--- src/rtl/clkdiv_pkg.sv ---
// Shared types and constants for the programmable clock divider controller.
package clkdiv_pkg;

    // Controller states: stopped, dividing, or finishing the last period.
    typedef enum logic [1:0] {
        ST_IDLE     = 2'd0,
        ST_RUN      = 2'd1,
        ST_STOPPING = 2'd2
    } state_t;

    // Smallest legal half-period (divide-by-2).
    localparam int c_half_min = 1;

    // Half-period that corresponds to a full divide ratio.
    function automatic int half_from_div(input int div_ratio);
        return div_ratio / 2;
    endfunction

endpackage

--- src/rtl/clkdiv_core.sv ---
// Half-period counter and toggle register for the divided clock.
// The divided clock toggles whenever the count reaches half-1, and the
// rise/fall strobes mark the first cycle of each new level.
module clkdiv_core #(
    parameter int c_width = 8
) (
    input  logic               clk,
    input  logic               rst,
    input  logic               enable,
    input  logic               clear,
    input  logic [c_width-1:0] half,
    output logic               tc,
    output logic               div_clk,
    output logic               rise,
    output logic               fall
);

    logic [c_width-1:0] count;

    assign tc = (count == (half - c_width'(1)));

    // Count within the current half and toggle at its terminal count.
    always_ff @(posedge clk or posedge rst) begin
        // NOTE: sequential state uses non-blocking assignments so every
        // register samples the pre-edge values of the others.
        if (rst) begin
            count   <= '0;
            div_clk <= 1'b0;
            rise    <= 1'b0;
            fall    <= 1'b0;
        end else if (clear) begin
            count   <= '0;
            div_clk <= 1'b0;
            rise    <= 1'b0;
            fall    <= 1'b0;
        end else if (enable) begin
            if (tc) begin
                count   <= '0;
                div_clk <= ~div_clk;
                rise    <= ~div_clk;
                fall    <= div_clk;
            end else begin
                count <= count + c_width'(1);
                rise  <= 1'b0;
                fall  <= 1'b0;
            end
        end else begin
            rise <= 1'b0;
            fall <= 1'b0;
        end
    end

endmodule

--- src/rtl/clkdiv_ctrl.sv ---
// Run-time programmable clock divider controller with glitch-free
// start/stop sequencing and a valid/ready half-period reconfiguration port.
module clkdiv_ctrl
    import clkdiv_pkg::*;
#(
    parameter int c_width    = 8,
    parameter int c_div_init = 4
) (
    input  logic               i_clk,
    input  logic               i_rst,
    input  logic               i_run,
    input  logic               i_cfg_valid,
    input  logic [c_width-1:0] i_cfg_half,
    output logic               o_cfg_ready,
    output logic               o_cfg_err,
    output logic               o_clk,
    output logic               o_rise,
    output logic               o_fall,
    output logic               o_busy,
    output logic [c_width-1:0] o_half
);

    localparam logic [c_width-1:0] c_half_rst = c_width'(half_from_div(c_div_init));
    localparam logic [c_width-1:0] c_half_lo  = c_width'(c_half_min);

    state_t             state;
    state_t             state_next;
    logic               core_enable;
    logic               core_clear;
    logic               core_tc;
    logic               enter_idle;
    logic               accept;
    logic               apply;
    logic               pend;
    logic [c_width-1:0] pend_val;

    clkdiv_core #(.c_width(c_width)) u_core (
        .clk     (i_clk),
        .rst     (i_rst),
        .enable  (core_enable),
        .clear   (core_clear),
        .half    (o_half),
        .tc      (core_tc),
        .div_clk (o_clk),
        .rise    (o_rise),
        .fall    (o_fall)
    );

    // State register.
    always_ff @(posedge i_clk or posedge i_rst) begin
        if (i_rst) state <= ST_IDLE;
        else       state <= state_next;
    end

    // Next state and core control; a stop only completes at the end of a low half.
    always_comb begin
        // NOTE: every output of this block gets a default first, so no path
        // leaves a signal unassigned and no latch is inferred.
        state_next  = state;
        core_enable = 1'b0;
        core_clear  = 1'b0;
        enter_idle  = 1'b0;
        unique case (state)
            ST_IDLE: begin
                core_clear = 1'b1;
                if (i_run) state_next = ST_RUN;
            end
            ST_RUN: begin
                core_enable = 1'b1;
                if (!i_run) state_next = ST_STOPPING;
            end
            ST_STOPPING: begin
                core_enable = 1'b1;
                if (i_run) begin
                    state_next = ST_RUN;
                end else if (core_tc && !o_clk) begin
                    state_next = ST_IDLE;
                    core_clear = 1'b1;
                    enter_idle = 1'b1;
                end
            end
            default: state_next = ST_IDLE;
        endcase
    end

    assign accept = i_cfg_valid & o_cfg_ready;
    // A pending half is only taken where no half-period is in progress:
    // in IDLE, on entering IDLE, or as the high half ends.
    assign apply  = pend & ((state == ST_IDLE) | enter_idle |
                            (core_enable & core_tc & o_clk));
    assign o_busy = (state != ST_IDLE);

    // Config holding register, error pulse and ready handshake.
    always_ff @(posedge i_clk or posedge i_rst) begin
        if (i_rst) begin
            pend        <= 1'b0;
            pend_val    <= '0;
            o_half      <= c_half_rst;
            o_cfg_ready <= 1'b1;
            o_cfg_err   <= 1'b0;
        end else begin
            o_cfg_err <= 1'b0;
            if (accept) begin
                if (i_cfg_half < c_half_lo) begin
                    o_cfg_err <= 1'b1;
                end else begin
                    pend        <= 1'b1;
                    pend_val    <= i_cfg_half;
                    o_cfg_ready <= 1'b0;
                end
            end else if (apply) begin
                o_half <= pend_val;
                pend   <= 1'b0;
            end else if (!pend && !o_cfg_ready) begin
                o_cfg_ready <= 1'b1;
            end
        end
    end

endmodule
--- config.mk ---
export PLATFORM = ihp-sg13g2
export DESIGN_NAME = clkdiv_ctrl
export DESIGN_NICKNAME = d
export VERILOG_FILES = /design/src/rtl/clkdiv_pkg.sv /design/src/rtl/clkdiv_core.sv /design/src/rtl/clkdiv_ctrl.sv
export SDC_FILE = /design/constraint.sdc
export NUM_CORES = 1
export LEC_CHECK = 0
export BUFFER_PORTS_ARGS = -buffer_cell sg13g2_buf_2
export CAP_MARGIN = 20
export CORE_MARGIN = 24
export CORE_UTILIZATION = 45
export CTS_BUF_LIST = sg13g2_buf_16
export DETAILED_ROUTE_END_ITERATION = 10
export GPL_TIMING_DRIVEN = 0
export PLACE_DENSITY = 0.74
export SLEW_MARGIN = 20
export SYNTH_ARGS = -nofsm -noshare
export SYNTH_HDL_FRONTEND = slang
export SYNTH_HIERARCHICAL = 1
export SYNTH_SLANG_ARGS = --single-unit
--- constraint.sdc ---
create_clock -name i_clk -period 2 [get_ports i_clk]
set_clock_uncertainty 0.05 [all_clocks]
set_input_delay 0.1 -clock i_clk [delete_from_list [all_inputs] [get_ports i_clk]]
set_output_delay 0.1 -clock i_clk [all_outputs]
set_load 0.01 [all_outputs]
### Word-level counts from Yosys, hierarchy flattened

Index checks and enable logic that the tools add are counted.

| storage, ports and cells | value |
|---|---|
| flip-flop bits (word level) | 32 |
| input bits | 12 |
| output and inout bits | 14 |
| word-level logic and storage cells | 79 |

| cells by class | value |
|---|---|
| reduce and logical (&&, ||, !) cells | 18 |
| muxes and demuxes | 31 |
| magnitude comparators | 1 |
| add/sub/neg operators | 2 |
| bitwise gates (word level) | 9 |
| equal/unequal tests | 8 |

Operators by type and width:

| kind | number |
|---|---|
| 2-to-1 mux 8 bit | 3 |
| 2-to-1 mux 1 bit | 22 |
| nonzero test 2 bit | 5 |
| adder 8 x 1 -> 8 bit, second input constant | 1 |
| equality test 8 bit | 1 |
| less-than comparator 8 x 1 -> 1 bit, second input constant | 1 |
| 2-to-1 mux 2 bit | 4 |
| != test 2 bit, second input constant | 4 |
| AND reduction 2 bit | 4 |
| subtractor 8 x 1 -> 8 bit, second input constant | 1 |
| one-hot mux 2 bit (3 select lines) | 1 |
| AND reduction 3 bit | 2 |
| bitwise AND 1 bit | 4 |
| logical NOT 1 bit | 3 |
| != test 3 bit, second input constant | 1 |
| inverter 1 bit | 3 |
| equality test 2 x 1 -> 1 bit, second input constant | 1 |
| equality test 2 bit, second input constant | 1 |
| logical AND 1 bit | 2 |
| logical NOT 2 bit | 1 |
| OR 1 bit | 2 |
| one-hot mux 1 bit (2 select lines) | 1 |
| OR reduction 2 bit | 1 |

### Depth between registers and ports, before layout

Gate-level depths: netlist of the first run.

| depth | value |
|---|---|
| depth after elaboration | 11 |
| mapped depth | 12 |
| depth with buffers taken out | 12 |

### By module

Netlist of the first run, hierarchy kept.

Modules (own cells, without submodules):

| module | times used | sequential area each (sq um) | cells an instance | area each (sq um) |
|---|---|---|---|---|
| clkdiv_ctrl | 1 | 1028.8 | 69 | 1638.4 |
| clkdiv_core | 1 | 538.9 | 95 | 1422.4 |

### Worst setup path before layout of the first run

Ideal clock, no wire load.

| path | value |
|---|---|
| path kind | register to register |
| from | reg o_half[1] |
| to | reg u_core.count[2] |
| setup time | 133 ps |
| arrival | 1707 ps |
| path buffers | 0 |
| stages on the path, launching flop included | 13 |
| clock period less this slack | 1889 ps |
| data required time | 1817 ps |
| slack | 111 ps |
| cell sequence | dfrbpq_1 > inv_1 > or4_1 > nor3_1 > mux2_1 > or4_1 > inv_2 > nand2b_1 > o21ai_1 > nor2b_1 > inv_1 > o21ai_1 > nor4_1 |

| between the ends | value |
|---|---|
| cells in the longest elaborated chain, start to end | 7 |
| elaborated cells between the ends (all ways) | 10 |
| those cells by class | 1 x add/sub; 1 x eq/ne; 6 x mux; 2 x reduce/logical |

Ends and longest elaborated chain:

| what | RTL line | source |
|---|---|---|
| start: declaration | clkdiv_ctrl.sv:20 | `output logic [c_width-1:0] o_half` |
| start signal: assignment | clkdiv_ctrl.sv:98 | `o_half <= c_half_rst;` |
| start signal: assignment | clkdiv_ctrl.sv:112 | `o_half <= pend_val;` |
| subtractor 8 x 1 -> 8 bit * | clkdiv_core.sv:20 | `assign tc = (count == (half - c_width'(1)));` |
| equality test 8 bit * | clkdiv_core.sv:20 |  |
| named net core_tc | clkdiv_ctrl.sv:30 | `logic core_tc;` |
| logical AND 1 bit * | clkdiv_ctrl.sv:76 | `end else if (core_tc && !o_clk) begin` |
| 2-to-1 mux 1 bit * | clkdiv_ctrl.sv:76 |  |
| 2-to-1 mux 1 bit * | clkdiv_ctrl.sv:74 | `if (i_run) begin` |
| one-hot mux 1 bit (2 select lines) * | clkdiv_ctrl.sv:63 | `unique case (state)` |
| named net core_clear | clkdiv_ctrl.sv:29 | `logic core_clear;` |
| 2-to-1 mux 8 bit or nonzero test 2 bit (tied branches) | -- |  |
| end signal: assignment | clkdiv_core.sv:43 | `count <= count + c_width'(1);` |
| end: declaration | clkdiv_core.sv:18 | `logic [c_width-1:0] count;` |

The timed path passes the listed nets; every way through them passes the cells marked *. The select of a mux whose other input is x is not followed.
A chain may end at the register's enable or synchronous reset.

### Worst setup path in the final report of the first run

| path | value |
|---|---|
| from | reg o_half[1] |
| to | reg o_half[5] |

| between the ends | value |
|---|---|
| cells in the longest elaborated chain, start to end | 10 |
| elaborated cells between the ends (all ways) | 12 |
| those cells by class | 1 x add/sub; 1 x eq/ne; 3 x mux; 5 x bitwise; 2 x reduce/logical |

Ends and longest elaborated chain:

| what | RTL line | source |
|---|---|---|
| subtractor 8 x 1 -> 8 bit * | clkdiv_core.sv:20 |  |
| equality test 8 bit * | clkdiv_core.sv:20 |  |
| named net core_tc | clkdiv_ctrl.sv:30 |  |
| logical AND 1 bit | clkdiv_ctrl.sv:76 |  |
| 2-to-1 mux 1 bit | clkdiv_ctrl.sv:76 |  |
| 2-to-1 mux 1 bit | clkdiv_ctrl.sv:74 |  |
| 2-to-1 mux 1 bit | clkdiv_ctrl.sv:63 |  |
| OR 1 bit | clkdiv_ctrl.sv:89 | `assign apply = pend & ((state == ST_IDLE) \| enter_idle \|` |
| OR 1 bit * | clkdiv_ctrl.sv:89 |  |
| bitwise AND 1 bit * | clkdiv_ctrl.sv:89 |  |
| AND reduction 2 bit (no source line) * | -- |  |

The timed path passes the listed nets; every way through them passes the cells marked *.

==> results of run 1 <==
==> routing by layer <==
layer | global-route usage, % | vias up | routed length, µm
Metal5 | 0 | - | 0
Metal2 | 11.46 | 559 | 2922
Metal1 | - | 698 | -
Metal4 | 0 | 0 | 57
Metal3 | 6.819 | 16 | 2191
==> kinds of logic (layout without fill, tap and decap cells) <==
logic type                count (synthesis)  in the layout
AOI/OAI and AO/OA                        26             26
xor gates and xnor gates                  6              6
buffers and inverters                    18             61
DFF                                      32             32
muxes                                    18             18
and+or+nand+nor                          64             64
==> registers in the layout (all words and copies together), names as in the netlist, 2 cells and up <==
register      flops
o_half            8
pend_val          8
u_core/count      8
state             2
==> worst max-delay path, stage by stage (launching register included) <==
cell and delay (ns):
dfrbpq_1 0.19, inv_2 0.08, or4_1 0.24, nor3_2 0.09, mux2_1 0.19, or4_1 0.21, inv_2 0.09, nand2_1 0.06
a221oi_1 0.18, o21ai_1 0.10, buf_4 0.12, mux2_1 0.14
==> layout by cell type (no fill, tap or decap), types with 2 or more instances in the layout <==
cell      instances
nand2_1           6
a221oi_1          3
nor2_1            8
inv_1            11
buf_2            26
nor4_2            4
nor2b_2           2
nor4_1            6
dfrbpq_1         31
buf_4             2
xnor2_1           4
and2_1            3
or4_1             2
a22oi_1           3
xor2_1            2
inv_2             4
and3_1            5
nor2b_1           5
a21oi_1           7
or2_1             2
o21ai_1          11
nand3_1           4
buf_16            9
nor3_1            4
nand2b_1          6
nor3_2            3
a21o_1            2
mux2_1           18
buf_1             8
==> through the flow <==
step / instance area (µm²) / setup TNS (ns) / setup slack, ns / cells
6_report: 3779 / 0 / 0.1611 / 207
5_1_grt: 3779 / -0.004652 / -0.004252 / 207
4_1_cts: 3754 / 0 / 0.005600 / 205
3_5_place_dp: 3331 / -1.181 / -0.2064 / 195
3_3_place_gp: 3288 / -0.9065 / -0.1569 / 189
2_1_floorplan: 3061 / 0 / 0.1107 / 164
==> what timing repair did <==
action	CTS	global route
gates resized for setup	2	3
setup endpoints to repair	6	19
pin swaps	0	4
setup buffers	1	2
==> power by group <==
part	switching, mW	internal [mW]
clock	0.215	0.651
sequential	0.126	1.14
combinational	0.242	0.311
==> final cells by class <==
type	count	area (µm²)
Multi-Input combinational cell	114	1366
Buffer	3	52.62
Timing Repair Buffer	34	293.9
Fill cell	333	2736
Sequential cell	32	1569
Clock buffer	9	408.2
Inverter	15	88.91
==> worst min path at each step <==
stage,slack (ns),endpoint
floorplan,0.10,state[1]$_DFFE_PP0P_
global placement,0.19,state[1]$_DFFE_PP0P_
detailed placement,0.19,state[1]$_DFFE_PP0P_
CTS,0.02,state[1]$_DFFE_PP0P_
global route,0.03,state[1]$_DFFE_PP0P_
finish,0.03,state[1]$_DFFE_PP0P_
==> out/results.tsv, run 1 <==
stage	metric	value	unit
status	outcome	finished, final reports clean	
setup_path	Worst R2R Setup Slack	0.16	ns
placement	routability cong.	0.4969	
drt	DR WL/cell	24.98	µm
setup_path	Worst EP required	1.99	ns
clock_network	cts hold-fix bufs	0	
pwr	maximum vdd drop	3593	µV
synth	commonest cells in the netlist	dfrbpq_1, mux2_1, inv_1, o21ai_1, nor2_1	
die	TAP cells	0	
final_layout	ANT cells	0	
die	row cnt	21	
clock_network	total CTS buffers	9	
synth	mux contribution to synthesized area	10.67	%
synth	xor/xnor share of the synthesized area	2.845	%
synth	Yosys top cell area share	51.22	%
die	Top Ports	26	
sta	fin. max-slew vios	0	
synth	Area contributors post-synth	dfrbpq_1, mux2_1, o21ai_1	
setup_path	R2R depth	11	
synth	largest family of logic cells by synthesized area	simple AND/OR/NAND/NOR gates	
hold_path	hold depth	2	
clock_network	clock-pin transition on the worst setup and hold timing paths	0.02	ns
final_layout	fin nets	221	
final_layout	Area Growth Syn to Fin	23.47	%
setup_path	crit path to	o_half[5]$_DFFE_PP0P_	
synth	Synth warnings	4	
global_route	first-pass GRT wire length	8251	µm
clock_network	clock tree root buffer cell	buf_16	
final_layout	utilization after layout	58.01	%
die	die height	130.5	µm
drt	post-route DRC violation count	0	
sta	Final min period	1.839	ns
drt	drt via density	6.150	
sta	Final period util	91.95	%
synth	largest area contributor in the netlist	dfrbpq_1	
sta	hold slack	0.02668	ns
synth	Cells after Synth	164	
sta	Hold Fails Final Rpt	0	
sta	Final setup viols	0	
die	DIE AREA	17020	µm²
hold_path	Worst Min Path Start	i_run	
drt	1st-iter DRT viols	73	
setup_path	Worst EP arrival	1.83	ns
clock_network	CTS tree	built	
job	Max Cap Violations	0	
setup_path	RR Endpoint	o_half[5]$_DFFE_PP0P_	
synth	Seq/Total Area, Yosys	51.22	%
synth	syn_area_per_cell	18.66	µm²
pwr	Overall Power	2.685	mW
setup_path	CP max FO	8	
setup_path	kind of start point of the critical path	flip-flop	
global_route	vias in the first global route	1298	
sta	Worst slew margin	88.68	%
synth	FF+latch count, synth	32	
global_route	initial antenna violation count	0	
pwr	Power Density	710.5	nW/µm²
die	Die Span X	130.5	µm
drt	via count	1273	
clock_network	worst-case clock buffer depth	2	
placement	IO buf count	25	
global_route	All-Layer GR Usage	4.434	%
clock_network	H-Tree Depth	3	
final_layout	layout cell share with drive strength beyond 1	26.09	%
synth	ys flop type	dfrbpq_1	
synth	mapped cell area	3061	µm²
die	core area	6516	µm²
hold_path	type of the tightest min-delay check	in -> reg	
global_route	largest net degree at the start of global routing	9	
setup_path	CP endpoint kind	flip-flop	
setup_path	kind of critical path	reg -> reg	
clock_network	Num Clock Sinks	32	
drt	final antenna-violating net count	0	
sta	worst-margin pin slew	0.2837	ns
synth	cell with the most instances after synthesis	dfrbpq_1	
sta	Max Fclk	543.8	MHz
sta	max-fanout violation count	0	
setup_path	CP Launch Point	o_half[1]$_DFFE_PP1P_	
die	Starting Density	46.98	%
synth	Yosys cell types	31	
clock_network	Worst-Skew Late Latency	0.16	ns
synth	compound-cell area share of the yosys netlist	8.651	%
synth	simple-gate share of the synthesized area	22.11	%
global_route	gr ovfl total	0	
pwr	Leakage	199.5	nW
synth	syn nets	176	
setup_path	worst r2r src	o_half[1]$_DFFE_PP1P_	
placement	DPL Wire Length	3848	µm
drt	Pre-antenna DRT Iters	4	
drt	WL final	5171	µm
No activity file was read; power rests on OpenSTA's default activity.
==> run 2, diff against run 1 <==
--- a/config.mk
+++ b/config.mk
@@ -13,6 +13,7 @@
 export DETAILED_ROUTE_END_ITERATION = 10
 export GPL_TIMING_DRIVEN = 0
 export PLACE_DENSITY = 0.74
+export REMOVE_ABC_BUFFERS = 1
 export SLEW_MARGIN = 20
 export SYNTH_ARGS = -nofsm -noshare
 export SYNTH_HDL_FRONTEND = slang
==> run 2 against run 1 <==
Combinational power barely moved. Sequential share of layout area rose by 0.11 points. Design area fell by 0.14%. Power rose by 0.20%. Non-clock buffer count rose by 1. Clock power barely moved. Register-to-register slack got worse by 0.04 ns. Sequential cell count did not move. Cell count rose by 0.48%. Setup slack got worse by 0.038 ns. Clock-buffer cell count did not move. Critical path type unchanged.
==> out/results.tsv, run 2 (synthesized netlist as in run 1, its figures left out) <==
stage	metric	value	unit	change
setup_path	RR Endpoint	o_half[7]$_DFFE_PP0P_		
clock_network	CTS tree	built		
final_layout	fin nets	222		+0.45%
drt	final antenna-violating net count	0		unchanged
sta	worst-margin pin slew	0.2765	ns	-0.007278 ns
pwr	maximum vdd drop	6890	µV	+92%
job	Max Cap Violations	0		unchanged
setup_path	Worst EP arrival	1.87	ns	+0.04 ns
die	core area	6516	µm²	unchanged
placement	Placed Instance Area	3286	µm²	-1.4%
placement	DPL Wire Length	3865	µm	+0.43%
status	outcome	finished, final reports clean		
hold_path	Worst Min Path Start	i_run		
drt	DR WL/cell	25.72	µm	+2.9%
setup_path	critical path depth in cells	10		-1
sta	max-fanout violation count	0		unchanged
setup_path	Worst EP required	1.99	ns	about the same
final_layout	fin area	3774	µm²	-0.14%
sta	Hold Fails Final Rpt	0		unchanged
die	Starting Density	46.98	%	unchanged
sta	Worst slew margin	88.97	%	+0.29 points
placement	IO buf count	25		unchanged
clock_network	H-Tree Depth	3		unchanged
drt	post-route DRC violation count	0		unchanged
clock_network	clock tree root buffer cell	buf_16		
die	Top Ports	26		unchanged
setup_path	Worst Path Buf+Inv	2		-1
die	row cnt	21		unchanged
hold_path	type of the tightest min-delay check	in -> reg		
final_layout	most common cell after layout, fill and taps aside	dfrbpq_1		
final_layout	top flop regs	o_half: 8 flops, pend_val: 8 flops, u_core/count: 8 flops		
die	die height	130.5	µm	unchanged
setup_path	kind of critical path	reg -> reg		
sta	fin. max-slew vios	0		unchanged
global_route	All-Layer GR Usage	4.574	%	+0.14 points
setup_path	worst r2r src	o_half[3]$_DFFE_PP0P_		
setup_path	R2R depth	10		-1
drt	drt via density	6.346		+3.2%
setup_path	slowest stage cell on the critical path	or4_1		
pwr	Power Density	713.0	nW/µm²	+0.34%
die	DIE AREA	17020	µm²	unchanged
die	Die Span X	130.5	µm	unchanged
setup_path	CP max FO	7		-1
sta	Final period util	93.84	%	+1.9 points
pwr	Leakage	198.7	nW	-0.40%
drt	Pre-antenna DRT Iters	4		unchanged
placement	routability cong.	0.4719		-5.0%
final_layout	commonest cells after routing, fill and taps aside	dfrbpq_1, buf_2, mux2_1		
sta	Max Fclk	532.8	MHz	-2.0%
clock_network	clock-pin transition on the worst setup and hold timing paths	0.02	ns	about the same
sta	Final min period	1.877	ns	+0.03797 ns
global_route	first-pass GRT wire length	8748	µm	+6.0%
global_route	gr ovfl total	0		unchanged
setup_path	CP top delay family	simple AND/OR/NAND/NOR gates		
global_route	largest net degree at the start of global routing	9		unchanged
final_layout	Finished Layout Cells	208		+0.48%
setup_path	Worst R2R Setup Slack	0.12	ns	-0.04 ns
final_layout	Area Growth Syn to Fin	23.30	%	
global_route	vias in the first global route	1384		+6.6%
setup_path	CP peak stage delay	0.26	ns	+0.02 ns
die	TAP cells	0		unchanged
clock_network	worst-case clock buffer depth	2		unchanged
drt	via count	1320		+3.7%
clock_network	Num Clock Sinks	32		unchanged
setup_path	CP endpoint kind	flip-flop		
drt	WL final	5349	µm	+3.4%
final_layout	ANT cells	0		unchanged
clock_network	total CTS buffers	9		unchanged
hold_path	hold endpoint	state[1]$_DFFE_PP0P_		
hold_path	hold depth	2		unchanged
setup_path	CP Cell Sequence	or4_1 -> nor3_2 -> mux2_1 -> or4_1 -> inv_2 -> nand2_1 -> a221oi_1 -> o21ai_1 -> buf_4 -> mux2_1		
setup_path	kind of start point of the critical path	flip-flop		
drt	1st-iter DRT viols	109		+49%
placement	DP Cell Count	193		-1.0%
final_layout	layout cell share with drive strength beyond 1	25.48	%	-0.61 points
clock_network	Worst-Skew Late Latency	0.16	ns	about the same
sta	Final setup viols	0		unchanged
clock_network	cts hold-fix bufs	0		unchanged
global_route	initial antenna violation count	0		unchanged
-- run 2: changes by cell type in the layout (fill, tap and decap cells not counted), sizes merged --
| cell | delta |
|---|---|
| buf | +1 |
-- run 2: what timing repair did --
| item | in CTS | in global routing |
|---|---|---|
| endpoints found under the setup margin | 15 | 19 |
| gates resized for setup | 3 | 4 |
| setup buffers | 3 | 3 |
| pin swaps | 1 | 4 |
-- run 2: layout make-up --
type	count	area [µm²]
sequential	32	1571
timing repair buffer	38	335.7
clock buffer	9	408.2
fill	343	2742
inverter	15	92.53
multi-input combinational	114	1366
-- run 2: worst reg2reg max path, stage by stage (launching register included) --
cell,delay (ns)
dfrbpq_1,0.22
or4_1,0.26
nor3_2,0.09
mux2_1,0.19
or4_1,0.21
inv_2,0.08
nand2_1,0.06
a221oi_1,0.19
o21ai_1,0.13
buf_4,0.13
mux2_1,0.14
-- run 2: per-stage QoR --
| step | setup slack [ns] | hold slack, ns | power (mW) | TNS (ns) | util, % |
|---|---|---|---|---|---|
| CTS | 0.0009726 | 0.02106 | 2.698 | 0 | 57.37 |
| global route | -0.01111 | 0.02740 | 2.816 | -0.05807 | 57.92 |
| finish | 0.1231 | 0.03025 | 2.691 | 0 | 57.92 |
| global placement | -0.1771 | 0.1928 | 1.775 | -2.172 | 49.65 |
| detailed placement | -0.2085 | 0.1937 | 1.797 | -2.784 | 50.43 |
| floorplan | 0.08100 | 0.1027 | 1.616 | 0 | - |
-- run 2: worst max-delay path by stage --
stage	startpoint	endpoint	slack, ns
detailed placement	o_half[1]$_DFFE_PP1P_	o_half[3]$_DFFE_PP0P_	-0.21
CTS	o_half[1]$_DFFE_PP1P_	o_half[7]$_DFFE_PP0P_	0.001
finish	o_half[3]$_DFFE_PP0P_	o_half[7]$_DFFE_PP0P_	0.12
global route	o_half[2]$_DFFE_PP0P_	o_half[7]$_DFFE_PP0P_	-0.01
global placement	o_half[1]$_DFFE_PP1P_	u_core/count[5]$_DFFE_PP0P_	-0.18
floorplan	o_half[1]$_DFFE_PP1P_	o_half[2]$_DFFE_PP0P_	0.08
-- run 2: metal layers --
layer	vias to the layer above	wire, µm	global-route usage [%]
Metal3	20	2363	7.330
Metal2	602	2890	11.44
Metal1	698	-	-
Metal5	-	0	0
Metal4	0	95	0
-- run 2: report_power, final --
| part | internal [mW] | switching, mW | total, mW |
|---|---|---|---|
| sequential | 1.14 | 0.131 | 1.27 |
| clock | 0.651 | 0.216 | 0.867 |
| combinational | 0.304 | 0.246 | 0.551 |
| total | 2.10 | 0.593 | 2.69 |
==> run 3, diff against run 2 <==
--- a/config.mk
+++ b/config.mk
@@ -12,7 +12,8 @@
 export CTS_BUF_LIST = sg13g2_buf_16
 export DETAILED_ROUTE_END_ITERATION = 10
 export GPL_TIMING_DRIVEN = 0
-export PLACE_DENSITY = 0.74
+export PLACE_DENSITY = 0.66
+export RECOVER_POWER = 25
 export REMOVE_ABC_BUFFERS = 1
 export SLEW_MARGIN = 20
 export SYNTH_ARGS = -nofsm -noshare
==> run 3 against run 2 <==
Core utilization fell by 0.22 points. Combinational power fell by 0.9%. Sequential power barely moved. Highest routed layer unchanged. Critical path type unchanged. Sequential cell count did not move.
==> out/results.tsv, run 3 (synthesized netlist as in run 1, its figures left out) <==
stage	metric	value	unit	change
clock_network	Worst-Skew Late Latency	0.16	ns	about the same
final_layout	layout cell share with drive strength beyond 1	23.08	%	-2.4 points
die	Top Ports	26		unchanged
pwr	maximum vdd drop	3635	µV	-47%
drt	drt via density	6.361		+0.23%
setup_path	R2R depth	11		+1
pwr	combinational share of power	20.3	%	-0.2 points
clock_network	clock-pin transition on the worst setup and hold timing paths	0.02	ns	about the same
drt	WL final	5480	µm	+2.4%
setup_path	Worst EP required	1.99	ns	about the same
placement	DP Cell Count	193		unchanged
clock_network	worst-case clock buffer depth	2		unchanged
pwr	Int Power	2.092	mW	-0.27%
sta	Final min period	1.830	ns	-0.04701 ns
sta	Hold Fails Final Rpt	0		unchanged
global_route	gr ovfl total	0		unchanged
job	Max Cap Violations	0		unchanged
clock_network	clock tree root buffer cell	buf_16		
hold_path	hold depth	2		unchanged
die	row cnt	21		unchanged
final_layout	Area Growth Syn to Fin	22.82	%	
status	outcome	finished, final reports clean		
global_route	vias in the first global route	1394		+0.72%
final_layout	Finished Layout Cells	208		unchanged
drt	post-route DRC violation count	0		unchanged
die	Die Span X	130.5	µm	unchanged
drt	final antenna-violating net count	0		unchanged
die	die height	130.5	µm	unchanged
setup_path	Worst EP arrival	1.82	ns	-0.05 ns
global_route	first-pass GRT wire length	9000	µm	+2.9%
global_route	initial antenna violation count	0		unchanged
setup_path	kind of critical path	reg -> reg		
final_layout	fin nets	222		unchanged
final_layout	commonest cells after routing, fill and taps aside	dfrbpq_1, buf_2, mux2_1		
setup_path	CP endpoint kind	flip-flop		
drt	DR WL/cell	26.35	µm	+2.4%
final_layout	most common cell after layout, fill and taps aside	dfrbpq_1		
pwr	Power Density	714.7	nW/µm²	+0.24%
global_route	All-Layer GR Usage	4.713	%	+0.14 points
clock_network	H-Tree Depth	3		unchanged
sta	max-fanout violation count	0		unchanged
pwr	sequential share of power	47.3	%	about the same
final_layout	ANT cells	0		unchanged
die	DIE AREA	17020	µm²	unchanged
sta	Max Fclk	546.5	MHz	+2.6%
final_layout	top flop regs	o_half: 8 flops, pend_val: 8 flops, u_core/count: 8 flops		
die	TAP cells	0		unchanged
hold_path	type of the tightest min-delay check	in -> reg		
sta	Worst slew margin	88.29	%	-0.69 points
die	core area	6516	µm²	unchanged
setup_path	CP max FO	8		+1
drt	via count	1323		+0.23%
sta	Final setup viols	0		unchanged
sta	fin. max-slew vios	0		unchanged
sta	unrepaired setup endpoints after global routing	false		
pwr	Overall Power	2.687	mW	-0.14%
clock_network	total CTS buffers	9		unchanged
pwr	Switching Share	22.14	%	+0.10 points
pwr	power share of the clock group	32.4	%	+0.2 points
die	Starting Density	46.98	%	unchanged
pwr	Leakage	202.2	nW	+1.7%
sta	Final period util	91.49	%	-2.4 points
drt	Pre-antenna DRT Iters	4		unchanged
placement	routability cong.	0.5027		+6.5%
clock_network	CTS tree	built		
pwr	NetSw	0.5949	mW	+0.32%
final_layout	fillcell total	332		-3.2%
placement	IO buf count	25		unchanged
clock_network	cts hold-fix bufs	0		unchanged
clock_network	Num Clock Sinks	32		unchanged
sta	worst-margin pin slew	0.2937	ns	+0.01727 ns
drt	1st-iter DRT viols	80		-27%
placement	DPL Wire Length	4161	µm	+7.7%
global_route	largest net degree at the start of global routing	9		unchanged
setup_path	kind of start point of the critical path	flip-flop		
[run 3: worst paths after layout]
path                                          from                     endpoint  slack (ns)
max in group asynchronous                    i_rst          o_cfg_err$_DFF_PP0_        1.00
setup reg to reg             o_half[1]$_DFFE_PP1P_        o_half[6]$_DFFE_PP0P_        0.17
setup / recovery             o_half[1]$_DFFE_PP1P_        o_half[6]$_DFFE_PP0P_        0.17
hold reg to reg            pend_val[1]$_DFFE_PP0P_      pend_val[1]$_DFFE_PP0P_        0.25
min in group asynchronous                    i_rst  u_core/count[3]$_DFFE_PP0P_        0.17
hold / removal                               i_run         state[1]$_DFFE_PP0P_        0.03
[run 3: cell type report]
cell class	count	area [µm²]	share of cell area, %
sequential	32	1569	41.75
multi-input combinational	114	1366	36.34
timing repair buffer	38	323.0	8.591
clock buffer	9	408.2	10.86
inverter	15	92.53	2.461
[run 3: metal layers]
metal   GRT usage [%]  vias to the layer above  wire length (µm)
Metal5              0                        -                 0
Metal4              0                        0               117
Metal3          7.432                       26              2369
Metal2          11.94                      603              2993
Metal1              -                      694                 -
[run 3: worst max-delay path: stages (launching register included)]
cell and delay, ns:
dfrbpq_1 0.19, inv_2 0.07, or4_1 0.23, nor3_2 0.10, mux2_1 0.19, or4_1 0.24, inv_4 0.06, nand2_1 0.05
a221oi_1 0.18, o21ai_1 0.09, buf_4 0.12, mux2_1 0.14
[run 3: per-stage QoR]
step	setup TNS (ns)	cell area [µm²]	hold WS (ns)	utilization, %	setup WS (ns)
floorplan	0	3008	0.1027	-	0.08100
global placement	-2.007	3235	0.1885	49.65	-0.1565
detailed placement	-2.514	3286	0.1950	50.43	-0.2120
CTS	0	3729	0.01978	57.23	0.01987
global route	0	3759	0.02325	57.70	0.01235
finish	0	3759	0.03239	57.70	0.1701
[run 3: power groups by stage]
stage	Combinational [mW]	Clock (mW)	Sequential, mW
after detailed placement	0.533	0	1.27
after CTS	0.546	0.883	1.27
after global placement	0.508	0	1.26
final	0.546	0.871	1.27
after floorplan	0.371	0	1.25
after global routing	0.604	0.909	1.30
[run 3: timing repair]
item / CTS / global route
pin swaps: 1 / 4
setup buffers: 3 / 3
gates resized for setup: 2 / 4
gates cloned: 0 / 0
endpoints found under the setup margin: 15 / 19
